$ cat src/rtl/mouse_master_sm.sv
// mouse_master_sm: PS/2 mouse host controller; power-up handshake then 3-byte packet decode.
// Optional MOUSE_PKT_RESYNC_EN: header bit3 realignment plus inter-byte gap timeout.
module mouse_master_sm #(
   parameter int STARTUP_CYCLES = 5000000,
   parameter int TIMEOUT_CYCLES = 50000000,
   parameter int PKT_GAP_CYCLES = 100000
) (
   input  logic       CLK,
   input  logic       RESET,
   output logic       SEND_BYTE,
   output logic [7:0] BYTE_TO_SEND,
   input  logic       BYTE_SENT,
   output logic       READ_ENABLE,
   input  logic [7:0] BYTE_READ,
   input  logic [1:0] BYTE_ERROR_CODE,
   input  logic       BYTE_READY,
   output logic [7:0] MOUSE_STATUS,
   output logic [7:0] MOUSE_DX,
   output logic [7:0] MOUSE_DY,
   output logic       SEND_INTERRUPT,
   output logic       INIT_DONE,
   output logic [3:0] MASTER_STATE
);
   localparam int LIM_A = STARTUP_CYCLES > TIMEOUT_CYCLES ? STARTUP_CYCLES : TIMEOUT_CYCLES;
   localparam int LIM = LIM_A > PKT_GAP_CYCLES ? LIM_A : PKT_GAP_CYCLES;
   localparam logic [31:0] CNT_MAX = 32'(LIM - 1);
   localparam logic [31:0] STARTUP_LAST = 32'(STARTUP_CYCLES - 1);
   localparam logic [31:0] TIMEOUT_LAST = 32'(TIMEOUT_CYCLES - 1);
   typedef enum logic [3:0] {
      S_STARTUP, S_SEND_RESET, S_WAIT_RESET_SENT, S_WAIT_ACK1, S_WAIT_SELFTEST,
      S_WAIT_ID, S_SEND_ENABLE, S_WAIT_ENABLE_SENT, S_WAIT_ACK2, S_PKT1, S_PKT2,
      S_PKT3, S_PUBLISH
   } state_t;
   state_t      state_q, state_d;
   logic [31:0] cnt_q;
   logic [7:0]  stat_q, dx_q;
   logic        good, tmo, hdr_ok, gap;
   logic [7:0]  exp_b;
   assign good = BYTE_READY && BYTE_ERROR_CODE == 2'b00;
   assign tmo = cnt_q == TIMEOUT_LAST;
   assign exp_b = state_q == S_WAIT_SELFTEST ? 8'hAA : state_q == S_WAIT_ID ? 8'h00 : 8'hFA;
   assign MASTER_STATE = state_q;
`ifdef MOUSE_PKT_RESYNC_EN
   assign hdr_ok = BYTE_READ[3];
   assign gap = cnt_q == 32'(PKT_GAP_CYCLES - 1);
`else
   assign hdr_ok = 1'b1;
   assign gap = 1'b0;
`endif
   // Handshake states advance by +1 on success; any failure or timeout re-sends FF.
   always_comb begin
      state_d = state_q;
      case (state_q)
         S_STARTUP:         state_d = cnt_q == STARTUP_LAST ? S_SEND_RESET : state_q;
         S_SEND_RESET:      state_d = S_WAIT_RESET_SENT;
         S_SEND_ENABLE:     state_d = S_WAIT_ENABLE_SENT;
         S_WAIT_RESET_SENT,
         S_WAIT_ENABLE_SENT: state_d = BYTE_SENT ? state_t'(state_q + 4'd1) : tmo ? S_SEND_RESET : state_q;
         S_WAIT_ACK1, S_WAIT_SELFTEST, S_WAIT_ID, S_WAIT_ACK2:
            state_d = BYTE_READY ? (good && BYTE_READ == exp_b ? state_t'(state_q + 4'd1) : S_SEND_RESET)
                    : tmo ? S_SEND_RESET : state_q;
         S_PKT1:            state_d = good && hdr_ok ? S_PKT2 : S_PKT1;
         S_PKT2:            state_d = BYTE_READY ? (good ? S_PKT3 : S_PKT1) : gap ? S_PKT1 : state_q;
         S_PKT3:            state_d = BYTE_READY ? (good ? S_PUBLISH : S_PKT1) : gap ? S_PKT1 : state_q;
         S_PUBLISH:         state_d = S_PKT1;
         default:           state_d = S_STARTUP;
      endcase
   end
   always_ff @(posedge CLK) begin
      if (RESET) begin
         state_q        <= S_STARTUP;
         cnt_q          <= '0;
         stat_q         <= '0;
         dx_q           <= '0;
         SEND_BYTE      <= 1'b0;
         BYTE_TO_SEND   <= '0;
         READ_ENABLE    <= 1'b0;
         MOUSE_STATUS   <= '0;
         MOUSE_DX       <= '0;
         MOUSE_DY       <= '0;
         SEND_INTERRUPT <= 1'b0;
         INIT_DONE      <= 1'b0;
      end else begin
         state_q        <= state_d;
         cnt_q          <= state_d != state_q ? '0 : cnt_q == CNT_MAX ? cnt_q : cnt_q + 32'd1;
         SEND_BYTE      <= state_d == S_SEND_RESET || state_d == S_SEND_ENABLE;
         BYTE_TO_SEND   <= state_d == S_SEND_RESET ? 8'hFF : state_d == S_SEND_ENABLE ? 8'hF4 : BYTE_TO_SEND;
         READ_ENABLE    <= state_d inside {S_WAIT_ACK1, S_WAIT_SELFTEST, S_WAIT_ID, S_WAIT_ACK2,
                                           S_PKT1, S_PKT2, S_PKT3, S_PUBLISH};
         INIT_DONE      <= state_d >= S_PKT1;
         SEND_INTERRUPT <= state_d == S_PUBLISH;
         if (state_q == S_PKT1 && state_d == S_PKT2) stat_q <= BYTE_READ;
         if (state_q == S_PKT2 && state_d == S_PKT3) dx_q <= BYTE_READ;
         if (state_d == S_PUBLISH) begin
            MOUSE_STATUS <= stat_q;
            MOUSE_DX     <= dx_q;
            MOUSE_DY     <= BYTE_READ;
         end
      end
   end
endmodule

$ cat config.mk
export PLATFORM = asap7
export DESIGN_NAME = mouse_master_sm
export DESIGN_NICKNAME = d
export VERILOG_FILES = /design/src/rtl/mouse_master_sm.sv
export SDC_FILE = /design/constraint.sdc
export NUM_CORES = 1
export LEC_CHECK = 0
export ABC_AREA = 1
export BUFFER_PORTS_ARGS = -buffer_cell BUFx2_ASAP7_75t_R
export CELL_PAD_IN_SITES_DETAIL_PLACEMENT = 0
export CELL_PAD_IN_SITES_GLOBAL_PLACEMENT = 1
export CORE_UTILIZATION = 50
export CORNER = BC
export CTS_BUF_LIST = BUFx4_ASAP7_75t_R BUFx8_ASAP7_75t_R
export DETAILED_ROUTE_END_ITERATION = 6
export PLACE_DENSITY = 0.94
export SYNTH_ARGS = -nofsm -noshare
export SYNTH_HDL_FRONTEND = slang
export SYNTH_SLANG_ARGS = --single-unit
$ cat constraint.sdc
# times in ps, capacitances in fF
create_clock -name CLK -period 510 [get_ports CLK]
set_input_delay 25.5 -clock CLK [delete_from_list [all_inputs] [get_ports CLK]]
set_output_delay 25.5 -clock CLK [all_outputs]
set_load 5 [all_outputs]
# After elaboration in Yosys (flattened, before gate mapping)
# Cells that the tools add are included.
# W data, S select, Z words.
dict set report op_classes {
  n_addsub 2
  multipliers 0
  div 0
  n_lt_le_gt_ge 1
  n_eq_ne 26
  shift 0
  muxes 15
  bitwise 0
  n_reduce_logical 12
}
# operator count
set op_table {}
lappend op_table {{$eq A4 B4 Y1 const B} 10}
lappend op_table {{$pmux W4 S9} 1}
lappend op_table {{$add A32 B1 Y32 const B} 1}
lappend op_table {{$eq A32 B23 Y1 const B} 1}
lappend op_table {{$eq A32 B26 Y1 const B} 1}
lappend op_table {{$mux W8} 4}
lappend op_table {{$eq A4 B3 Y1 const B} 7}
lappend op_table {{$mux W4} 7}
lappend op_table {{$eq A4 B2 Y1 const B} 3}
lappend op_table {{$eq A4 B1 Y1 const B} 2}
lappend op_table {{$eq A8 B8 Y1} 1}
lappend op_table {{$reduce_bool A8 Y1} 1}
lappend op_table {{$add A4 B1 Y4 const B} 1}
lappend op_table {{$ge A4 B4 Y1 const B} 1}
lappend op_table {{$logic_and A1 B1 Y1} 4}
lappend op_table {{$logic_not A4 Y1} 1}
lappend op_table {{$mux W2} 2}
lappend op_table {{$ne A4 B4 Y1} 1}
lappend op_table {{$reduce_or A2 Y1} 2}
lappend op_table {{$reduce_or A4 Y1} 1}
lappend op_table {{$mux W3} 1}
lappend op_table {{$logic_not A2 Y1} 1}
lappend op_table {{$reduce_bool A2 Y1} 1}
lappend op_table {{$logic_or A1 B1 Y1} 1}
dict set report totals {
  ff_bits 88
  latch_bits 0
  ram_bits 0
  rom_bits 0
  mem_count 0
}

# Depth between registers and ports, before layout
dict set report logic_depth {
  depth_word 11
  depth_mapped 15
  ltp_nobuf 14
}

# Least setup slack after synthesis
# No wires, ideal clock.
dict set report synth_timing {
  kind {register to register}
  from {register state_q[2], in the netlist MASTER_STATE[2]}
  to {register cnt_q[11]}
  t_arrival_ps 249.5
  required_time_ps 498.3
  path_slack_ps 248.9
  stages_incl_launch_ff 13
  synth_period_minus_slack_ps 261.1
  cell_sequence {DFFHQNx1 INVx3 NOR2x2 NAND2x2 NOR2x2 NOR3x1 OAI21x1 AOI21x1 NAND2x2 XOR2x1 NAND2x2 BUFx12f NOR3x2}
}
dict set report synth_via {
  elab_chain_cells 10
  elab_cells_between_ends 30
}
# element line
set synth_lines {}
lappend synth_lines {{start: declaration} 34} ;# state_t state_q, state_d;
lappend synth_lines {{start signal: assignment} 84} ;# state_q <= state_d;
lappend synth_lines {{$eq A4 B3 Y1} {41, 53}}
lappend synth_lines {{$mux W8 (2 in series)} 41} ;# assign exp_b = state_q == S_WAIT_SELFTEST ? 8'hAA : state_q == S_WAIT_ID ? 8'h00 : 8'hFA;
lappend synth_lines {{$eq A8 B8 Y1} 60} ;# state_d = BYTE_READY ? (good && BYTE_READ == exp_b ? state_t'(state_q + 4'd1) : S_SEND_RESET)
lappend synth_lines {{$logic_and A1 B1 Y1} 60}
lappend synth_lines {{$mux W4 (2 in series)} 60}
lappend synth_lines {{$pmux W4 S9} 53} ;# case (state_q)
lappend synth_lines {{$ne A4 B4 Y1 *} 85} ;# cnt_q <= state_d != state_q ? '0 : cnt_q == CNT_MAX ? cnt_q : cnt_q + 32'd1;
lappend synth_lines {{$reduce_or A2 Y1 (no source line) *} --}
lappend synth_lines {{end signal: assignment} 85}
lappend synth_lines {{end: declaration} 35} ;# logic [31:0] cnt_q;
# Mark *: on every way between the ends. The rest lies on a longest branch, timed or not.
# A chain may end at the register's enable or synchronous reset.

# Worst setup path after layout
dict set report layout_timing {
  from {register state_q[2], in the netlist MASTER_STATE[2]}
  to {register cnt_q[31]}
}
# Same word-level chain as after synthesis.

==> impl_metrics.json <==
{
  "start_util": 0.5058,
  "period_share": 0.6998,
  "rsz0062_at_grt": "no",
  "dp.cells": 698,
  "syn-num-nets": 594,
  "h-tree-depth": 3,
  "num_vias": 4562,
  "p_switching_uw": 114.6,
  "rows": 46,
  "timing.final.ws_setup_ps": 153.1,
  "fmax_mhz": 2802,
  "fin_cells": 724,
  "areaGrowthSynthToFinish_pct": 7.906,
  "grtUsageTotal": 0.07520,
  "clock_power_share": 0.362,
  "clock_path_buffers": 2,
  "crit_arrival_ps": 392,
  "final_area_um2": 84.56,
  "m2_length_um": 477,
  "min_path_type": "in2reg",
  "post-cts-setup-buffers": 0,
  "place.detailed.hpwl_um": 933.8,
  "grt_max_degree": 50,
  "path_class": "reg2reg",
  "wl_per_cell_um": 1.678,
  "clk_pin_slew_ps": 21,
  "grt_overflow_total": 0,
  "power.density_nw_per_um2": 4967,
  "fin_skew_ps": 4.950,
  "wl_m4_um": 89,
  "route.detailed.drc": 0,
  "antennaDiodeCount": 0,
  "worst_setup_path_end_kind": "flip-flop",
  "first_global_vias": 4466,
  "dieArea_um2": 210.8,
  "yosysSeqAreaShare": 0.3051,
  "ys_warn_count": 1,
  "pwr-share-seq": 0.578,
  "synth_cell_types": 37,
  "fin_crit_ps": 356.9,
  "io_buffers": 53,
  "ir_drop_v": 0.001901,
  "synth_area_um2": 78.37,
  "cts_sinks": 82,
  "via_per_inst": 6.301,
  "tritoncts": "done",
  "core-area_um2": 154.9,
  "clock_latency_ps": 50,
  "drv_slew": 0,
  "die_height_um": 14.52,
  "synthTopCellsByArea": "DFFHQNx1, NOR3x2, NAND2x1",
  "power.leakage_uw": 0.05183,
  "grt_pass1_wl_um": 2046,
  "start_kind": "flip-flop",
  "synth_top_area_cell": "DFFHQNx1",
  "final_common_cell": "NAND2x1",
  "switching_share": 0.2727,
  "final_nets": 641,
  "placed_area_um2": 81.81,
  "slew_headroom": 0.3892,
  "p_int_uw": 305.4,
  "post-place-ws_ps": 158.3,
  "dr.pass1.iters": 4,
  "fin_tns_setup_ps": 0,
  "final_cell_mix": "NAND2x1, INVx1, DFFHQNx1",
  "netlist_instances": 580,
  "critPathMaxFanout": 14,
  "fin_hold_ws_ps": 4.336,
  "routed-wl-m3_um": 613,
  "boundaryPins": 54,
  "cts_buffers": 9,
  "clock-root-buffer": "BUFx4",
  "drtAntennaViolNets": 0,
  "drt_iter0_markers": 122,
  "combinationalPowerShare": 0.061,
  "status": "finished clean",
  "synth_area_per_cell_um2": 0.1351,
  "finalHoldViolCount": 0,
  "synth_seq_cells": 82,
  "die_w_um": 14.52,
  "drive_gt1_frac": 0.3513,
  "synth_top_area_share": 0.3051,
  "gp_congestion": 0.5774,
  "wirelength_um": 1215,
  "cap_violations": 0,
  "cp.required_ps": 546,
  "worst_pin_slew_ps": 195.4,
  "setup_viol": 0
}
power by group through the flow:
stage	clock network (uW)	registers, uW	logic [uW]
CTS	154	243	25.5
detailed placement	0	253	24.1
finish	152	243	25.5
global route	162	243	26.6
floorplan	0	253	22.0
global placement	0	253	23.9
through the flow:
| stage | total power, uW | util |
|---|---|---|
| final | 420.1 | 0.5458 |
| after global routing | 431.0 | 0.5458 |
| after CTS | 422.6 | 0.5454 |
| after detailed placement | 276.7 | 0.5280 |
| after global placement | 276.5 | 0.5280 |
| after floorplan | 274.5 | - |
flip-flops by register name, summed over array words and instances, names as in the netlist:
name	count
dx_q	8
BYTE_TO_SEND	2
SEND_INTERRUPT	1
MASTER_STATE	4
INIT_DONE	1
MOUSE_STATUS	8
stat_q	8
MOUSE_DY	8
READ_ENABLE	1
cnt_q	32
MOUSE_DX	8
SEND_BYTE	1
final cells by class:
cell class	count	area, um^2
inverter	95	4.520
fill	747	70.36
multi-input combinational	372	46.31
sequential	82	23.91
tap	92	2.683
timing repair buffer	67	5.118
clock buffer	10	1.021
clock inverter	6	1.006
timing repair:
| action | CTS | global route |
|---|---|---|
| endpoints found under the hold margin | 12 | 1 |
| resized for setup | 0 | 0 |
| hold buffers | 9 | 1 |
metal layers:
layer,part of all wire,track usage,vias up
M1,-,-,1888
M2,0.39,0.1638,2458
M3,0.50,0.1516,180
M4,0.073,0.02641,36
M5,0.029,0.02360,0
M6,0,0,0
M7,0,0,-
final timing paths:
check / start / end / slack (ps) / cells past startpoint
setup / recovery: MASTER_STATE[2] / cnt_q[31] / 153 / 9
hold / removal: RESET / dx_q[6] / 4 / 3
setup reg to reg: MASTER_STATE[2] / cnt_q[31] / 153 / 9
hold reg to reg: dx_q[7] / dx_q[7] / 44 / 3
kinds of logic (layout without fill, tap and decap cells):
group,count (synthesis),after routing,share of synthesized area
and+or+nand+nor,256,256,0.4056
buffers and inverters,126,178,0.1040
AOI/OAI and AO/OA,89,89,0.1299
DFF,82,82,0.3051
xor gates and xnor gates,27,27,0.05544
synth_stat cells:
library cell,count
INVx5,1
AND2x2,11
OA211x2,32
AND4x1,2
AND3x1,18
NAND3x2,2
NAND2x2,10
BUFx2,19
INVx3,1
OR3x1,1
OAI21x1,24
XOR2x1,1
BUFx3,1
NOR2x2,13
AO21x1,9
NAND3x1,10
XOR2x2,20
INVx11,1
NOR3x2,31
INVx1,89
INVx2,2
NOR3x1,4
OR2x2,2
AOI221x1,1
BUFx12f,5
NOR2x1,53
INVx8,1
OA21x2,4
DFFHQNx1,82
NAND2x1,92
BUFx4f,1
AND2x4,2
BUFx6f,5
OR5x1,5
XNOR2x2,6
AO22x1,2
AOI21x1,17
worst max-delay path: stages (launching register included):
cell,delay [ps]
DFFHQNx1,60
INVx3,26
NOR2x2,25
AOI221x1,43
INVx1,26
OAI21x1,21
NAND3x1,22
NAND3x2,43
BUFx6f,43
NOR3x1,11
No activity file was read; power rests on OpenSTA's default activity.
